<file path="config.mk">
export PLATFORM = asap7
export DESIGN_NAME = core_bus_arbiter
export DESIGN_NICKNAME = d
export VERILOG_FILES = /design/src/rtl/core_arb_pkg.sv /design/src/rtl/rr_picker.sv /design/src/rtl/core_bus_arbiter.sv
export SDC_FILE = /design/constraint.sdc
export NUM_CORES = 1
export LEC_CHECK = 0
export BUFFER_PORTS_ARGS = -buffer_cell BUFx2_ASAP7_75t_R
export CORE_AREA = 1 1 40.3 40.5
export CORNER = WC
export CTS_CLUSTER_DIAMETER = 30
export DETAILED_ROUTE_END_ITERATION = 12
export DIE_AREA = 0 0 41.3 41.5
export SYNTH_ARGS = -nofsm -noshare
export SYNTH_HDL_FRONTEND = slang
export SYNTH_HIERARCHICAL = 1
export SYNTH_MINIMUM_KEEP_SIZE = 0
export SYNTH_SLANG_ARGS = --single-unit
</file>
<file path="constraint.sdc">
# times in ps, capacitances in fF
create_clock -name CLK -period 1612 [get_ports CLK]
set_clock_uncertainty 10 [all_clocks]
set_input_delay 80.6 -clock CLK [delete_from_list [all_inputs] [get_ports CLK]]
set_output_delay 80.6 -clock CLK [all_outputs]
set_load 2 [all_outputs]
</file>
<file path="src/rtl/core_arb_pkg.sv">
// rtl/core_arb_pkg.sv - shared defaults, FSM state type and error data for core_bus_arbiter
package core_arb_pkg;

   localparam int DEF_NUM_CORES      = 32;
   localparam int DEF_ADDR_W         = 32;
   localparam int DEF_DATA_W         = 32;
   localparam int DEF_TIMEOUT_CYCLES = 255;

   localparam logic [31:0] ERR_DATA = 32'hDEAD_BEEF;

   typedef enum logic [1:0] {
      ST_IDLE = 2'd0,
      ST_WAIT = 2'd1,
      ST_RESP = 2'd2
   } arb_state_e;

endpackage

</file>
<file path="src/rtl/rr_picker.sv">
// rtl/rr_picker.sv - round-robin winner select: first unmasked request at or after the pointer
module rr_picker #(
   parameter int N     = 32,
   parameter int IDX_W = (N > 1) ? $clog2(N) : 1
) (
   input  logic [N-1:0]     req_i,
   input  logic [IDX_W-1:0] ptr_i,
   input  logic [N-1:0]     mask_i,
   output logic             valid_o,
   output logic [IDX_W-1:0] idx_o
);

   logic [N-1:0] eligible;
   int           cand;

   always_comb begin
      eligible = req_i & ~mask_i;
      valid_o  = 1'b0;
      idx_o    = '0;
      cand     = 0;
      for (int i = 0; i < N; i++) begin
         cand = (int'(ptr_i) + i) % N;
         if (!valid_o && eligible[cand[IDX_W-1:0]]) begin
            valid_o = 1'b1;
            idx_o   = cand[IDX_W-1:0];
         end
      end
   end

endmodule

</file>
<file path="src/rtl/core_bus_arbiter.sv">
// rtl/core_bus_arbiter.sv - round-robin arbiter sharing one memory read port among NUM_CORES requesters
module core_bus_arbiter
   import core_arb_pkg::*;
#(
   parameter int  NUM_CORES      = DEF_NUM_CORES,
   parameter int  ADDR_W         = DEF_ADDR_W,
   parameter int  DATA_W         = DEF_DATA_W,
   parameter int  TIMEOUT_CYCLES = DEF_TIMEOUT_CYCLES,
   localparam int IDX_W          = (NUM_CORES > 1) ? $clog2(NUM_CORES) : 1
) (
   input  logic                        CLK,
   input  logic                        RST,
   input  logic [NUM_CORES-1:0]        Core_Req,
   input  logic [NUM_CORES*ADDR_W-1:0] Core_Addr,
   output logic [NUM_CORES-1:0]        Core_Ack,
   output logic [DATA_W-1:0]           Core_Data,
   output logic                        Mem_Req,
   output logic [ADDR_W-1:0]           Mem_Addr,
   input  logic                        Mem_Ack,
   input  logic [DATA_W-1:0]           Mem_Data,
   output logic [IDX_W-1:0]            Grant_Id,
   output logic                        Busy,
   output logic                        Timeout_Err
);

   localparam int               CNT_W    = $clog2(TIMEOUT_CYCLES + 1);
   localparam logic [CNT_W-1:0] CNT_LAST = CNT_W'(TIMEOUT_CYCLES - 1);

   arb_state_e        state_q, state_d;
   logic [IDX_W-1:0]  ptr_q, ptr_d;
   logic [IDX_W-1:0]  grant_q, grant_d;
   logic [ADDR_W-1:0] addr_q, addr_d;
   logic [DATA_W-1:0] data_q, data_d;
   logic              err_q, err_d;
   logic [CNT_W-1:0]  cnt_q, cnt_d;
   logic              mask_vld_q, mask_vld_d;

   logic [NUM_CORES-1:0] mask;
   logic                 pick_vld;
   logic [IDX_W-1:0]     pick_idx;

   // The core just served may still hold its request for one cycle after its Ack.
   assign mask = mask_vld_q ? (NUM_CORES'(1) << grant_q) : '0;

   rr_picker #(
      .N     (NUM_CORES),
      .IDX_W (IDX_W)
   ) u_picker (
      .req_i   (Core_Req),
      .ptr_i   (ptr_q),
      .mask_i  (mask),
      .valid_o (pick_vld),
      .idx_o   (pick_idx)
   );

   always_ff @(posedge CLK) begin
      if (RST) begin
         state_q    <= ST_IDLE;
         ptr_q      <= '0;
         grant_q    <= '0;
         addr_q     <= '0;
         data_q     <= '0;
         err_q      <= 1'b0;
         cnt_q      <= '0;
         mask_vld_q <= 1'b0;
      end else begin
         state_q    <= state_d;
         ptr_q      <= ptr_d;
         grant_q    <= grant_d;
         addr_q     <= addr_d;
         data_q     <= data_d;
         err_q      <= err_d;
         cnt_q      <= cnt_d;
         mask_vld_q <= mask_vld_d;
      end
   end

   always_comb begin
      state_d    = state_q;
      ptr_d      = ptr_q;
      grant_d    = grant_q;
      addr_d     = addr_q;
      data_d     = data_q;
      err_d      = err_q;
      cnt_d      = cnt_q;
      mask_vld_d = (state_q == ST_RESP);
      case (state_q)
         ST_IDLE: begin
            if (pick_vld) begin
               state_d = ST_WAIT;
               grant_d = pick_idx;
               addr_d  = Core_Addr[pick_idx*ADDR_W +: ADDR_W];
               ptr_d   = (pick_idx == IDX_W'(NUM_CORES - 1)) ? '0 : pick_idx + 1'b1;
               cnt_d   = '0;
               err_d   = 1'b0;
            end
         end
         ST_WAIT: begin
            // A memory Ack in the last allowed cycle still counts as a normal completion.
            if (Mem_Ack) begin
               state_d = ST_RESP;
               data_d  = Mem_Data;
               err_d   = 1'b0;
            end else if (cnt_q == CNT_LAST) begin
               state_d = ST_RESP;
               data_d  = DATA_W'(ERR_DATA);
               err_d   = 1'b1;
            end else begin
               cnt_d = cnt_q + 1'b1;
            end
         end
         ST_RESP: state_d = ST_IDLE;
         default: state_d = ST_IDLE;
      endcase
   end

   assign Busy        = (state_q != ST_IDLE);
   assign Mem_Req     = (state_q == ST_WAIT);
   assign Mem_Addr    = Mem_Req ? addr_q : '0;
   assign Core_Ack    = (state_q == ST_RESP) ? (NUM_CORES'(1) << grant_q) : '0;
   assign Core_Data   = (state_q == ST_RESP) ? data_q : '0;
   assign Timeout_Err = (state_q == ST_RESP) && err_q;
   assign Grant_Id    = grant_q;

endmodule

</file>
<file path="asap7_excerpts/config.mk">
# Excerpt of asap7/config.mk
# The design's config.mk overrides what is set with ?=.
export DONT_USE_CELLS          = *x1p*_ASAP7* *xp*_ASAP7*
export DONT_USE_CELLS          += SDF* ICG*
export IO_PLACER_H             ?= M4
export IO_PLACER_V             ?= M5
export MIN_ROUTING_LAYER       ?= M2
export MIN_CLK_ROUTING_LAYER   ?= M4
export MAX_ROUTING_LAYER       ?= M7
</file>
<file path="asap7_excerpts/tech.lef">
# Excerpt of asap7/lef/asap7_tech_1x_201209.lef
LAYER M2
  TYPE ROUTING ;
  DIRECTION HORIZONTAL ;
  WIDTH 0.018 ;
  PITCH 0.045 0.036 ;
END M2
LAYER M3
  TYPE ROUTING ;
  DIRECTION VERTICAL ;
  PITCH 0.036 ;
  WIDTH 0.018 ;
END M3
LAYER M4
  TYPE ROUTING ;
  DIRECTION HORIZONTAL ;
  PITCH 0.048 ;
  WIDTH 0.024 ;
END M4
LAYER M5
  TYPE ROUTING ;
  DIRECTION VERTICAL ;
  PITCH 0.048 ;
  WIDTH 0.024 ;
END M5
LAYER M6
  TYPE ROUTING ;
  DIRECTION HORIZONTAL ;
  PITCH 0.064 ;
  WIDTH 0.032 ;
END M6
LAYER M7
  TYPE ROUTING ;
  DIRECTION VERTICAL ;
  PITCH 0.064 ;
  WIDTH 0.032 ;
  TYPE ROUTING ;
  DIRECTION VERTICAL ;
END M7
# Excerpt of asap7/lef/asap7sc7p5t_28_R_1x_220121a.lef
SITE asap7sc7p5t
  CLASS CORE ;
  SIZE 0.054 BY 0.270 ;
END asap7sc7p5t
</file>
<file path="asap7_excerpts/setRC.tcl">
# Excerpt of asap7/setRC.tcl
# Resistance in kohm and capacitance in fF, per um of wire. Final timing uses extracted values instead.
set_layer_rc -layer M2 -resistance 4.62311E-02 -capacitance 1.84542E-01
set_layer_rc -layer M3 -resistance 3.63251E-02 -capacitance 1.53955E-01
set_layer_rc -layer M4 -resistance 2.03083E-02 -capacitance 1.89434E-01
set_layer_rc -layer M5 -resistance 1.93005E-02 -capacitance 1.71593E-01
set_layer_rc -layer M6 -resistance 1.18619E-02 -capacitance 1.76146E-01
set_layer_rc -layer M7 -resistance 1.25311E-02 -capacitance 1.47030E-01
set_wire_rc -signal -resistance 3.23151E-02 -capacitance 1.73323E-01
set_wire_rc -clock -resistance 5.13971E-02 -capacitance 1.44549E-01
</file>
<file path="asap7_excerpts/cells.lib">
/* Parts of the Liberty data used for synthesis and timing (excerpt, values as in the source). It
   holds, for a selection of cell families, the type with the most total area after synthesis (run
   1). It also covers part of the worst setup path after synthesis (run 1). Delay tables are given
   for some arcs of that path. Further tables are examples, with their first few index points only.
   All files have the units and conditions of the first. Everything else is left out. */
/* asap7/lib/NLDM/asap7sc7p5t_INVBUF_RVT_SS_nldm_220122.lib.gz */
library (asap7sc7p5t_INVBUF_RVT_SS_nldm_211120) {
  delay_model : table_lookup;
  capacitive_load_unit (1,ff);
  leakage_power_unit : "1pW";
  time_unit : "1ps";
  voltage_unit : "1V";
  nom_temperature : 100;
  nom_voltage : 0.63;
  operating_conditions (PVT_0P63V_100C) {
    process : 1;
    temperature : 100;
    voltage : 0.63;
  }
  lu_table_template (delay_template_7x7_x1) {
    variable_1 : input_net_transition;
    variable_2 : total_output_net_capacitance;
  }
  cell (INVx1_ASAP7_75t_R) {
    area : 0.04374;
    pin (Y) {
      direction : output;
      function : "!A";
      max_capacitance : 46.08;
      timing () {
        related_pin : "A";
        timing_sense : negative_unate;
        timing_type : combinational;
        cell_rise (delay_template_7x7_x1) {
          index_1 ("5, 10, 20, 40, 80, 160, 320");
          index_2 ("0.72, 1.44, 2.88, 5.76, 11.52, 23.04, 46.08");
          values ( \
            "9.93603, 14.6233, 23.8787, 42.3144, 79.1168, 152.711, 299.817", \
            "11.7055, 16.4251, 25.6911, 44.1006, 80.8881, 154.471, 301.598", \
            "15.21, 20.0288, 29.3156, 47.7034, 84.4857, 158.116, 305.027", \
            "20.1677, 26.8262, 36.9058, 55.3468, 92.0173, 165.379, 312.396", \
            "26.7299, 36.0015, 49.924, 70.5385, 107.323, 180.453, 327.172", \
            "35.0102, 47.861, 67.3146, 96.2208, 137.845, 211.234, 357.597", \
            "45.5214, 63.2034, 89.6068, 130.32, 188.379, 272.288, 419.513" \
          );
        }
      }
    }
    pin (A) {
      direction : input;
      capacitance : 0.578766;
      rise_capacitance : 0.578766;
      fall_capacitance : 0.578112;
    }
  }
}
/* asap7/lib/NLDM/asap7sc7p5t_OA_RVT_SS_nldm_211120.lib.gz */
library (asap7sc7p5t_OA_RVT_SS_nldm_211120) {
  cell (OA211x2_ASAP7_75t_R) {
    area : 0.11664;
    leakage_power () {
      value : 2244.72;
    }
    pin (Y) {
      direction : output;
      function : "(A1 * B * C) + (A2 * B * C)";
      max_capacitance : 92.16;
    }
    pin (A1) {
      direction : input;
      capacitance : 0.452518;
      rise_capacitance : 0.450054;
      fall_capacitance : 0.452518;
    }
    pin (A2) {
      direction : input;
      capacitance : 0.481403;
      rise_capacitance : 0.481403;
      fall_capacitance : 0.480953;
    }
    pin (B) {
      direction : input;
      capacitance : 0.364942;
      rise_capacitance : 0.364942;
      fall_capacitance : 0.359935;
    }
    pin (C) {
      direction : input;
      capacitance : 0.375156;
      rise_capacitance : 0.375156;
      fall_capacitance : 0.368269;
    }
  }
}
/* asap7/lib/NLDM/asap7sc7p5t_SEQ_RVT_SS_nldm_220123.lib */
library (asap7sc7p5t_SEQ_RVT_SS_nldm_220123) {
  lu_table_template (delay_template_7x7) {
    variable_1 : input_net_transition;
    variable_2 : total_output_net_capacitance;
  }
  cell (DFFHQNx1_ASAP7_75t_R) {
    area : 0.2916;
    leakage_power () {
      value : 3148.24;
    }
    pin (QN) {
      direction : output;
      function : "IQN";
      max_capacitance : 46.08;
      timing () {
        related_pin : "CLK";
        timing_sense : non_unate;
        timing_type : rising_edge;
        cell_rise (delay_template_7x7) {
          index_1 ("5, 10, 20, 40, 80, 160, 320");
          index_2 ("0.72, 1.44, 2.88, 5.76, 11.52, 23.04, 46.08");
          values ( \
            "68.8935, 76.5347, 89.0468, 110.158, 148.157, 222.098, 369.315", \
            "70.7005, 78.3365, 90.8545, 111.962, 149.964, 223.905, 371.122", \
            "74.3807, 82.0118, 94.5251, 115.641, 153.635, 227.579, 374.803", \
            "81.1795, 88.81, 101.323, 122.435, 160.434, 234.392, 381.591", \
            "91.51, 99.1698, 111.686, 132.8, 170.79, 244.732, 391.961", \
            "106.218, 113.873, 126.389, 147.51, 185.513, 259.439, 406.666", \
            "126.752, 134.408, 146.944, 168.06, 206.058, 280.033, 427.459" \
          );
        }
      }
    }
    pin (CLK) {
      direction : input;
      capacitance : 0.446638;
      rise_capacitance : 0.446567;
      fall_capacitance : 0.446638;
    }
    pin (D) {
      direction : input;
      capacitance : 0.524726;
      rise_capacitance : 0.524726;
      fall_capacitance : 0.518657;
    }
    ff (IQN,IQNN) {
      clocked_on : "CLK";
      next_state : "!D";
    }
  }
}
/* asap7/lib/NLDM/asap7sc7p5t_SIMPLE_RVT_SS_nldm_211120.lib.gz */
library (asap7sc7p5t_SIMPLE_RVT_SS_nldm_211120) {
  lu_table_template (delay_template_7x7_x1) {
    variable_1 : input_net_transition;
    variable_2 : total_output_net_capacitance;
  }
  power_lut_template (power_template_7x7_x1) {
    variable_1 : input_transition_time;
    variable_2 : total_output_net_capacitance;
  }
  cell (NAND2x1_ASAP7_75t_R) {
    area : 0.08748;
    leakage_power () {
      value : 1019.9;
    }
    pin (Y) {
      direction : output;
      function : "(!A) + (!B)";
      max_capacitance : 46.08;
      internal_power () {
        related_pin : "B";
        rise_power (power_template_7x7_x1) {
          index_1 ("5, 10, 20");
          index_2 ("0.72, 1.44, 2.88");
          values ( \
            "0.154834, 0.159677, 0.1632", \
            "0.148475, 0.154539, 0.158739", \
            "0.143537, 0.146808, 0.152931" \
          );
        }
      }
    }
    pin (A) {
      direction : input;
      capacitance : 0.924899;
      rise_capacitance : 0.924899;
      fall_capacitance : 0.89242;
    }
    pin (B) {
      direction : input;
      capacitance : 0.924444;
      rise_capacitance : 0.924352;
      fall_capacitance : 0.924444;
    }
  }
  cell (OR4x1_ASAP7_75t_R) {
    area : 0.10206;
    pin (Y) {
      direction : output;
      function : "(A) + (B) + (C) + (D)";
      max_capacitance : 46.08;
      timing () {
        related_pin : "C";
        timing_sense : positive_unate;
        timing_type : combinational;
        cell_fall (delay_template_7x7_x1) {
          index_1 ("5, 10, 20, 40, 80, 160, 320");
          index_2 ("0.72, 1.44, 2.88, 5.76, 11.52, 23.04, 46.08");
          values ( \
            "55.8305, 62.1563, 72.2673, 88.9718, 118.536, 174.891, 286.385", \
            "56.8317, 63.1459, 73.2411, 89.9646, 119.531, 175.885, 287.384", \
            "58.7006, 65.0076, 75.1061, 91.827, 121.428, 177.756, 289.253", \
            "62.1578, 68.4598, 78.5703, 95.2756, 124.853, 181.19, 292.716", \
            "68.5641, 74.97, 85.1382, 101.969, 131.607, 187.915, 299.43", \
            "77.4539, 84.1589, 94.863, 112.248, 142.525, 199.155, 310.546", \
            "92.0786, 99.2649, 110.555, 128.498, 159.276, 216.44, 328.729" \
          );
        }
      }
    }
    pin (A) {
      direction : input;
      capacitance : 0.553988;
      rise_capacitance : 0.553988;
      fall_capacitance : 0.55117;
    }
    pin (B) {
      direction : input;
      capacitance : 0.50988;
      rise_capacitance : 0.503481;
      fall_capacitance : 0.50988;
    }
    pin (C) {
      direction : input;
      capacitance : 0.505853;
      rise_capacitance : 0.497947;
      fall_capacitance : 0.505853;
    }
    pin (D) {
      direction : input;
      capacitance : 0.524946;
      rise_capacitance : 0.515291;
      fall_capacitance : 0.524946;
    }
  }
}
</file>
* Cells and area after synthesis (run 1), for the excerpt's cell types
** Instances and area
- NAND2x1 :: number 641, total area 56.075 um^2
- OA211x2 :: number 383, total area 44.673 um^2
- DFFHQNx1 :: number 86, total area 25.078 um^2
- INVx1 :: number 437, total area 19.114 um^2
- OR4x1 :: number 128, total area 13.064 um^2
- other types (46) :: number 1523, total area 157.202 um^2
- all cells :: number 3198, total area 315.205 um^2

* Cell delays on the worst setup path before layout (run 1)
OpenSTA, ideal clock, no wires.
** Start of the path
- Path type :: register -> register
- Clock arrival at the launching flip-flop :: 0.0 ps
** Arc by arc
- DFFHQNx1 :: pins CLK to QN, transitions rise to rise, input transition 0.0 ps, fanout 1, load 0.51 fF, cell delay 64.8 ps, output arrival 64.8 ps
- BUFx2 :: pins A to Y, transitions rise to rise, input transition 24.8 ps, fanout 10, load 5.47 fF, cell delay 45.5 ps, output arrival 110.3 ps
- INVx1 :: pins A to Y, transitions rise to fall, input transition 44.3 ps, fanout 3, load 2.89 fF, cell delay 33.3 ps, output arrival 143.6 ps
- AND2x2 :: pins A to Y, transitions fall to fall, input transition 37.6 ps, fanout 7, load 3.56 fF, cell delay 48.1 ps, output arrival 191.7 ps
- BUFx2 :: pins A to Y, transitions fall to fall, input transition 25.8 ps, fanout 10, load 5.01 fF, cell delay 45.5 ps, output arrival 237.2 ps
- AND3x1 :: pins B to Y, transitions fall to fall, input transition 32.0 ps, fanout 1, load 0.58 fF, cell delay 29.6 ps, output arrival 266.8 ps
- INVx1 :: pins A to Y, transitions fall to rise, input transition 12.3 ps, fanout 4, load 2.07 fF, cell delay 21.3 ps, output arrival 288.1 ps
- AND3x1 :: pins C to Y, transitions rise to rise, input transition 33.4 ps, fanout 1, load 1.11 fF, cell delay 43.2 ps, output arrival 331.3 ps
- NOR3x1 :: pins C to Y, transitions rise to fall, input transition 25.6 ps, fanout 3, load 2.22 fF, cell delay 31.1 ps, output arrival 362.4 ps
- OR3x1 :: pins B to Y, transitions fall to fall, input transition 38.1 ps, fanout 3, load 1.93 fF, cell delay 58.1 ps, output arrival 420.6 ps
- AND3x1 :: pins B to Y, transitions fall to fall, input transition 30.8 ps, fanout 1, load 0.51 fF, cell delay 28.8 ps, output arrival 449.4 ps
- OR4x1 :: pins C to Y, transitions fall to fall, input transition 11.3 ps, fanout 6, load 3.66 fF, cell delay 78.0 ps, output arrival 527.4 ps
- [4 not listed]
- AO33x2 :: pins A1 to Y, transitions fall to fall, input transition 19.1 ps, fanout 3, load 1.51 fF, cell delay 62.9 ps, output arrival 768.2 ps
- OR4x1 :: pins D to Y, transitions fall to fall, input transition 25.2 ps, fanout 1, load 0.36 fF, cell delay 57.4 ps, output arrival 825.5 ps
- OA211x2 :: pins B to Y, transitions fall to fall, input transition 18.6 ps, fanout 1, load 0.51 fF, cell delay 53.1 ps, output arrival 878.6 ps
- OR4x1 :: pins B to Y, transitions fall to fall, input transition 19.7 ps, fanout 1, load 1.12 fF, cell delay 59.7 ps, output arrival 938.3 ps
- BUFx6f :: pins A to Y, transitions fall to fall, input transition 26.6 ps, fanout 7, load 6.16 fF, cell delay 34.9 ps, output arrival 973.2 ps
- AND2x4 :: pins A to Y, transitions fall to fall, input transition 17.9 ps, fanout 3, load 1.60 fF, cell delay 31.0 ps, output arrival 1004.2 ps
- BUFx3 :: pins A to Y, transitions fall to fall, input transition 12.0 ps, fanout 10, load 4.52 fF, cell delay 33.8 ps, output arrival 1038.0 ps
- BUFx2 :: pins A to Y, transitions fall to fall, input transition 22.5 ps, fanout 10, load 4.49 fF, cell delay 42.9 ps, output arrival 1080.9 ps
- AO33x2 :: pins B3 to Y, transitions fall to fall, input transition 29.5 ps, fanout 1, load 0.51 fF, cell delay 64.2 ps, output arrival 1145.1 ps
- OR3x1 :: pins C to Y, transitions fall to fall, input transition 20.0 ps, fanout 1, load 0.36 fF, cell delay 43.5 ps, output arrival 1188.6 ps
- OA211x2 :: pins B to Y, transitions fall to fall, input transition 15.3 ps, fanout 1, load 1.03 fF, cell delay 54.3 ps, output arrival 1242.9 ps
- AOI21x1 :: pins A1 to Y, transitions fall to rise, input transition 22.4 ps, fanout 1, load 0.52 fF, cell delay 17.0 ps, output arrival 1260.0 ps
** End of the path
- Arrival time :: 1260.0 ps
- Data required time :: 1572.1 ps
- Setup slack :: 312.1 ps

==> results of run 1 <==
==> state kept, by name, summed over array words and instances (netlist names) <==
name        count
data_q         32
err_q           1
Grant_Id        5
state_q         2
mask_vld_q      1
addr_q         32
ptr_q           5
cnt_q           8
==> cell usage in the layout (no fill, tap or decap), drive strengths merged, types with 14 or more instances in the layout <==
master,count
INV,443
AOI21,54
AO221,29
OR3,110
AND2,128
AND5,14
AOI211,38
OR4,134
NOR2,103
XNOR2,32
AO33,86
NAND2,643
OR2,62
OA21,99
AND3,161
OAI21,18
AO32,31
AOI22,15
AND4,96
DFFHQN,86
BUF,1293
AO21,99
OA211,383
==> layout make-up <==
| class | count | area share, % |
|---|---|---|
| timing repair buffer | 1284 | 24.0 |
| multi-input combinational | 2384 | 61.4 |
| clock buffer | 9 | 0.393 |
| clock inverter | 7 | 0.415 |
| tap | 366 | 2.66 |
| inverter | 441 | 4.95 |
| sequential | 86 | 6.26 |
==> per-stage QoR <==
step | setup slack (ps) | hold slack [ps] | cells | utilization, % | instance area, µm²
after CTS | 73.0 | 16.1 | 4577 | 25.9 | 400
after global routing | 2.81 | 16.4 | 4577 | 25.9 | 400
final | 36.9 | 25.2 | 4577 | 25.9 | 400
after global placement | 91.4 | 80.9 | 4561 | 25.7 | 397
after floorplan | 312 | 72.5 | 3198 | - | 315
after detailed placement | 80.2 | 80.7 | 4561 | 25.7 | 397
==> Yosys cell counts, types with 6 or more instances <==
library cell / number
AND2x2: 125
AOI22x1: 15
BUFx3: 50
OR2x2: 60
XNOR2x2: 32
OA211x2: 383
NOR2x1: 103
OR4x2: 6
INVx1: 437
AND3x1: 160
BUFx6f: 18
AOI21x1: 54
AO221x1: 29
BUFx2: 189
AO33x2: 86
AOI211x1: 38
NOR3x1: 10
OR4x1: 128
AND5x1: 12
OR3x1: 108
DFFHQNx1: 86
AND4x1: 95
AO22x1: 7
OAI21x1: 18
NAND2x1: 641
OA21x2: 99
BUFx4f: 25
AO21x1: 99
AO32x1: 31
==> kinds of logic (layout without fill, tap and decap cells) <==
| kind of cell | Yosys count | count (layout) |
|---|---|---|
| AND/OR/NAND/NOR | 1470 | 1470 |
| buffers and inverters | 728 | 1741 |
| flip-flops | 86 | 86 |
| XOR/XNOR | 36 | 36 |
| AO/OA/AOI/OAI | 878 | 878 |
==> routing by layer <==
layer / part of all wire [%] / up-vias / wire length (µm) / global-route usage (%)
M6: 0.14 / 4 / 29 / 0.141
M4: 18 / 908 / 3600 / 9.87
M7: 0 / - / 0 / 0
M3: 40 / 4076 / 8070 / 23.0
M1: - / 13400 / - / -
M2: 34 / 19400 / 6810 / 27.5
M5: 7.9 / 20 / 1580 / 6.19
==> how the worst max path moves through the flow <==
stage / start / endpoint / slack (ps) / cells past startpoint
6_report: Grant_Id[4] / addr_q[14] / 37 / 24
5_1_grt: Grant_Id[4] / addr_q[30] / 3 / 23
4_1_cts: Grant_Id[0] / addr_q[30] / 73 / 22
3_5_place_dp: Grant_Id[0] / addr_q[30] / 80 / 22
3_3_place_gp: Grant_Id[4] / addr_q[30] / 91 / 23
2_1_floorplan: Grant_Id[2] / addr_q[12] / 312 / 27
==> worst reg2reg max path: cells and delay by family (launching register included) <==
family / cells / stage delay (ps)
buf+inv: 4 / 251
compound gates: 7 / 354
flops: 1 / 84
simple gates: 13 / 850
==> qor.yml, run 1 <==
final_layout:
  n_antenna_cell: 0
  nFillCells: 7601
  nets: 5297
  drive_gt1_share_pct: 50.6
  multi_input_area_um2: 246
  area_growth_pct: 27.1
  seq_area_um2: 25.1
clock_tree:
  clockBufferDepth: 2
  cts_resized: 0
  cts_sinks: 86
  cts_setup_buffers: 0
  cts_buffers: 9
  path_clk_slew_ps: 36
  htree_levels: 3
  root_buffer: "BUFx8"
  cts_tree: "done"
  ctsHoldBuffers: 0
  clk_latency_ps: 91
sta:
  hold_viol: 0
  rsz0062_at_grt: "false"
  max_freq_mhz: 635
  fin_crit_sh_pct: 97.7
  setup_viol: 0
  worst_pin_slew_ps: 275
  maxSlewHeadroom_pct: 14.1
  fin_tns_setup_ps: 0
  min_period_ps: 1575
  slew_violations: 0
yosys:
  synth_compound_area_share_pct: 33.4
  synth_area_leaders: "NAND2x1, OA211x2, DFFHQNx1"
  synth_comb_area_leader: "simple AND/OR/NAND/NOR gates"
  yosys.area.top_type: "NAND2x1"
  yosysTopAreaCellShare_pct: 17.8
  async_flop_share_pct: 0
  synthSimpleGateAreaFrac_pct: 42.7
  seq_area_frac_synth_pct: 7.96
  syn_avg_cell_area_um2: 0.0986
  synth.distinct_cells: 51
  synth_fa_ha_area_share_pct: 0
  ys_warn_count: 33
  synth_ff_type: "DFFHQNx1"
  ys_seq_elements: 86
  netlist_area_um2: 315
  synthXorXnorAreaFrac_pct: 1.83
  synth_nets: 4289
  synthCells: 3198
drt:
  postRouteAntennaNets: 0
  drt_iter0_markers: 1104
  routed_wl_um: 20100
  dr.pass1.iters: 6
  drc_errors: 0
  vias_per_cell: 8.26
  vias: 37800
  wl_per_cell_um: 4.39
setup_path:
  crit_chain: "BUFx2 -> NOR2x1 -> AND4x1 -> INVx1 -> AND4x1 -> OR4x1 -> NAND2x1 -> AO33x2 -> AO221x1 -> AND5x2 -> AND4x2 -> AND3x1 -> AND4x1 -> OR4x1 -> OR3x1 -> OA21x2 -> BUFx6f -> BUFx6f -> NAND2x1 -> OA211x2 -> OA21x2 -> OR4x1 -> AO21x1 -> AOI21x1"
  critPathMaxStageDelay_ps: 102
  cp-start-kind: "flip-flop"
  r2r_start: "Grant_Id[4]"
  r2r_cells: 24
  crit_slowest_cell: "NOR2x1"
  end_kind: "flip-flop"
  r2r_setup_slack_ps: 37
  cp.required_ps: 1666
  reg2reg_to: "addr_q[14]"
  worstPathMaxFanout: 66
  critPathTopFamily: "simple AND/OR/NAND/NOR gates"
  cp.buffers_inverters: 4
  crit_arrival_ps: 1629
  path_class: "flip-flop to flip-flop"
die:
  die_h_um: 41.5
  dieArea_mm2: 0.00171
  initial_core_util_pct: 20.4
  ios: 1195
  core_area_mm2: 0.00155
  dieWidth_um: 41.3
  rows: 146
place:
  post-dp-hpwl_um: 17100
  gp_congestion: 0.702
  portBuffers: 1194
worst_hold_path:
  min_to: "data_q[5]"
  worstHoldPathCells: 4
  worstHoldStart: "Mem_Data[5]"
  holdCritPathClass: "primary input to flip-flop"
global_routing:
  grt_pass1_wl_um: 25900
  grt_max_degree: 85
  grt_pass1_vias: 33600
  gr-total-overflow: 0
  grt_usage_pct: 13.4
status:
  outcome: "finished, final reports clean"
run:
  drv_cap: 0
Power of run 1 is left out: the tool's default activity adds up to more than one toggle a clock period on the data nets, which glitch-free logic cannot reach.
==> run 2, diff against run 1 <==
--- a/config.mk
+++ b/config.mk
@@ -5,12 +5,13 @@
 export SDC_FILE = /design/constraint.sdc
 export NUM_CORES = 1
 export LEC_CHECK = 0
+export ABC_AREA = 1
 export BUFFER_PORTS_ARGS = -buffer_cell BUFx2_ASAP7_75t_R
-export CORE_AREA = 1 1 40.3 40.5
+export CORE_AREA = 1 1 40.4 40.6
 export CORNER = WC
 export CTS_CLUSTER_DIAMETER = 30
 export DETAILED_ROUTE_END_ITERATION = 12
-export DIE_AREA = 0 0 41.3 41.5
+export DIE_AREA = 0 0 41.4 41.6
 export SYNTH_ARGS = -nofsm -noshare
 export SYNTH_HDL_FRONTEND = slang
 export SYNTH_HIERARCHICAL = 1
==> qor.yml, run 2 <==
final_layout:
  drive_gt1_share_pct: 35.8
  post-route-util_pct: 30.8
  nFillCells: 7925
  area_growth_pct: 26.5
  fin_area_um2: 477
  top_regs: "addr_q: 32 flops, data_q: 32 flops, cnt_q: 8 flops"
  n_antenna_cell: 0
  layout_commonest_cell: "BUFx2"
  nets: 6078
  most-common-layout-cells: "BUFx2, INVx1, OAI21x1"
die:
  rows: 146
  ios: 1195
  dieWidth_um: 41.4
  core_area_mm2: 0.00155
  die_h_um: 41.6
  initial_core_util_pct: 24.3
  dieArea_mm2: 0.00172
yosys:
  yosysMostFrequentCell: "INVx1"
  syn_avg_cell_area_um2: 0.0981
  synthSimpleGateAreaFrac_pct: 29.2
  synth_compound_area_share_pct: 47.6
  yosysTopAreaCellShare_pct: 20.7
  synthXorXnorAreaFrac_pct: 0.807
  synth_commonest_cells: "INVx1, OAI21x1, AOI21x1"
  yosys.area.top_type: "OAI21x1"
  seq_area_frac_synth_pct: 6.64
  async_flop_share_pct: 0
  synth_area_leaders: "OAI21x1, AOI21x1, INVx1"
  ys_seq_elements: 86
  synth.distinct_cells: 43
  synthCells: 3848
  ys_warn_count: 33
  synth_nets: 4939
  netlist_area_um2: 377
  synth_fa_ha_area_share_pct: 0
  synth_ff_type: "DFFHQNx1"
  synth_comb_area_leader: "compound AO/OA/AOI/OAI gates"
setup_path:
  setup.worst_path.start: "Grant_Id[2]"
  cp.required_ps: 1668
  end_kind: "flip-flop"
  path_class: "flip-flop to flip-flop"
  r2r_start: "Grant_Id[2]"
  worstPathMaxFanout: 51
  crit_arrival_ps: 1633
  critPathMaxStageDelay_ps: 105
  cp.buffers_inverters: 6
  crit_slowest_cell: "DFFHQNx1"
  critPathTopFamily: "simple AND/OR/NAND/NOR gates"
  cp-start-kind: "flip-flop"
clock_tree:
  clockBufferDepth: 2
  cts_buffers: 9
  clk_latency_ps: 93
  cts_tree: "done"
  htree_levels: 3
  root_buffer: "BUFx8"
  cts_sinks: 86
  ctsHoldBuffers: 0
  path_clk_slew_ps: 39
global_routing:
  gr-total-overflow: 0
  grt_pass1_wl_um: 25800
  grt_pass1_vias: 36600
  grt_max_degree: 96
  grt_usage_pct: 13.0
drt:
  postRouteAntennaNets: 0
  drt_iter0_markers: 537
  wl_per_cell_um: 3.61
  dr.pass1.iters: 5
  vias_per_cell: 7.47
  drc_errors: 0
  routed_wl_um: 19300
  vias: 40000
place:
  place_area_um2: 470
  pre_cts_ws_ps: 28.5
  post-dp-hpwl_um: 16900
  gp_congestion: 0.653
  portBuffers: 1194
sta:
  fin_crit_sh_pct: 97.8
  setup_viol: 0
  hold_viol: 0
  worst_pin_slew_ps: 283
  timing.final.ws_setup_ps: 35.2
  maxSlewHeadroom_pct: 11.7
  max_freq_mhz: 634
  slew_violations: 0
  timing.hold.ws_ps: 17.3
  min_period_ps: 1577
run:
  drv_cap: 0
worst_hold_path:
  holdCritPathClass: "primary input to flip-flop"
  worstHoldStart: "Mem_Data[4]"
status:
  outcome: "finished, final reports clean"
-- run 2: final timing paths --
kind | to | cells after the start | slack (ps)
min reg2reg | data_q[0] | 1 | 71
max | addr_q[28] | 39 | 35
max reg2reg | addr_q[28] | 39 | 35
min | data_q[4] | 3 | 17
-- run 2: final cells by class --
| cell class | instances | area, µm² | share of cell area [%] |
|---|---|---|---|
| clock inverters | 7 | 1.68 | 0.351 |
| multi-input cells | 2710 | 294 | 61.6 |
| repair buffers | 1419 | 110 | 23.1 |
| clock buffers | 9 | 1.57 | 0.330 |
| flip-flops and latches | 86 | 25.1 | 5.25 |
| well taps | 366 | 10.7 | 2.24 |
| inverters | 761 | 34.1 | 7.15 |
-- run 2: metal layers --
metal	track usage, %	routed length, µm
M2	26.3	6400
M3	24.0	8350
M4	8.74	3270
M5	5.02	1310
M6	0	0
M7	0	1
-- run 2: kinds of logic (layout without fill, tap and decap cells) --
| family | Yosys count | in the layout |
|---|---|---|
| AO/OA/AOI/OAI | 1540 | 1540 |
| XOR/XNOR | 19 | 20 |
| buffers and inverters | 1053 | 2196 |
| flip-flops | 86 | 86 |
| AND/OR/NAND/NOR | 1150 | 1150 |
-- run 2: per-stage QoR --
step	setup TNS (ps)	instances
2_1_floorplan	0	3848
3_3_place_gp	0	5321
3_5_place_dp	0	5321
4_1_cts	0	5337
5_1_grt	-2.49	5358
6_report	0	5358
-- run 2: what timing repair did --
| action | CTS | global route |
|---|---|---|
| hold endpoints to repair | 0 | 0 |
| setup buffers | 0 | 20 |
| resized for setup | 0 | 64 |
| setup endpoints to repair | 0 | 34 |
-- run 2: worst min-delay path: cells and delay by family --
family | cells | cell delay (ps)
simple gates | 1 | 18
buf+inv | 1 | 25
compound gates | 1 | 15
Power of run 2 is left out for the same reason.
==> run 3, diff against run 2 <==
--- a/config.mk
+++ b/config.mk
@@ -12,6 +12,7 @@
 export CTS_CLUSTER_DIAMETER = 30
 export DETAILED_ROUTE_END_ITERATION = 12
 export DIE_AREA = 0 0 41.4 41.6
+export RECOVER_POWER = 100
 export SYNTH_ARGS = -nofsm -noshare
 export SYNTH_HDL_FRONTEND = slang
 export SYNTH_HIERARCHICAL = 1
==> qor.yml, run 3 (same netlist as run 2, synthesis figures left out) <==
global_routing:
  gr-total-overflow: 0
  use_m2_pct: 26.3
  grt-busiest-layer: "M2"
  grt_pass1_vias: 36600
  grt_pass1_wl_um: 25800
  m3_usage_pct: 24.0
  grt_max_degree: 96
  grt_usage_pct: 13.0
  gr-usage-m4_pct: 8.74
clock_tree:
  ctsHoldBuffers: 0
  clockBufferDepth: 2
  clk_latency_ps: 93
  cts_buffers: 9
  path_clk_slew_ps: 39
  htree_levels: 3
  cts_tree: "done"
  root_buffer: "BUFx8"
  cts_sinks: 86
place:
  gp_congestion: 0.653
  portBuffers: 1194
  post-dp-hpwl_um: 16900
  pre_cts_ws_ps: 28.5
  place_area_um2: 470
drt:
  vias: 40100
  vias_per_cell: 7.49
  wl_per_cell_um: 3.61
  postRouteAntennaNets: 0
  drt_iter0_markers: 535
  dr.pass1.iters: 5
  drc_errors: 0
  routed_wl_um: 19300
setup_path:
  worstPathMaxFanout: 51
  critPathMaxStageDelay_ps: 104
  cp.required_ps: 1668
  critPathTopFamily: "simple AND/OR/NAND/NOR gates"
  cp.buffers_inverters: 6
  path_class: "flip-flop to flip-flop"
  cp-start-kind: "flip-flop"
  r2r_setup_slack_ps: 44
  setup.worst_path.start: "Grant_Id[2]"
  crit_slowest_cell: "DFFHQNx1"
  end_kind: "flip-flop"
  crit_arrival_ps: 1624
  r2r_start: "Grant_Id[2]"
die:
  dieArea_mm2: 0.00172
  core_area_mm2: 0.00155
  die_h_um: 41.6
  initial_core_util_pct: 24.3
  rows: 146
  ios: 1195
  dieWidth_um: 41.4
final_layout:
  layout_commonest_cell: "BUFx2"
  n_antenna_cell: 0
  most-common-layout-cells: "BUFx2, INVx1, OAI21x1"
  drive_gt1_share_pct: 35.7
  area_growth_pct: 26.4
  nets: 6078
  fin_area_um2: 477
  top_regs: "addr_q: 32 flops, data_q: 32 flops, cnt_q: 8 flops"
sta:
  setup_viol: 0
  maxSlewHeadroom_pct: -47.0
  hold_viol: 0
  slew_violations: 54
  max_freq_mhz: 638
  fin_crit_sh_pct: 97.3
  min_period_ps: 1568
  timing.final.ws_setup_ps: 44.0
  worst_pin_slew_ps: 470
run:
  drv_cap: 0
status:
  failed_checks: "slew limit"
  outcome: "complete, but fails checks"
worst_hold_path:
  holdCritPathClass: "primary input to flip-flop"
  worstHoldStart: "Mem_Data[29]"
==> run 3: cell count changes in the layout (fill, tap and decap cells not counted) <==
cell	change
AND5x1	+1
AND5x2	-1
BUFx2	+1
BUFx4	-1
INVx1	+3
INVx2	-2
INVx3	-1
NOR2x1	+1
NOR2x2	-1
==> run 3: timing repair <==
action | CTS | global route
setup buffers | 0 | 20
hold endpoints to repair | 0 | 0
gates resized for setup | 0 | 64
endpoints found under the setup margin | 0 | 34
==> run 3: worst paths after layout <==
kind | end | cells after the start
setup / recovery | addr_q[28] | 39
hold / removal | data_q[29] | 3
setup reg to reg | addr_q[28] | 39
hold reg to reg | data_q[0] | 1
==> run 3: routing by layer <==
| layer | routed length, µm | up-vias | share of wire [%] |
|---|---|---|---|
| M7 | 1 | - | 0.0052 |
| M6 | 8 | 2 | 0.041 |
| M5 | 1300 | 4 | 6.7 |
| M4 | 3230 | 813 | 17 |
| M3 | 8360 | 3545 | 43 |
| M2 | 6420 | 20900 | 33 |
| M1 | - | 14800 | - |
==> run 3: stage by stage <==
| step | instances | utilization (%) | hold WS [ps] | TNS, ps |
|---|---|---|---|---|
| 4_1_cts | 5337 | 30.5 | 5.16 | 0 |
| 3_5_place_dp | 5321 | 30.3 | 71.3 | 0 |
| 3_3_place_gp | 5321 | 30.3 | 70.4 | 0 |
| 2_1_floorplan | 3848 | - | 69.0 | 0 |
| 5_1_grt | 5358 | 30.7 | 8.35 | -2.57 |
| 6_report | 5358 | 30.7 | 17.6 | 0 |
==> run 3: layout make-up <==
cell class                 count  area (µm²)
sequential                    86        25.1
clock buffer                   9        1.57
timing repair buffer        1419         110
clock inverter                 7        1.68
tap                          366        10.7
fill                        7928        1070
inverter                     761        34.1
multi-input combinational   2710         294
==> run 3: worst reg2reg max path, delay by kind of cell (launching register included) <==
family / cells / stage delay, ps
simple gates: 19 / 791
compound gates: 14 / 401
flops: 1 / 104
buf+inv: 6 / 236
Power of run 3 is left out for the same reason.
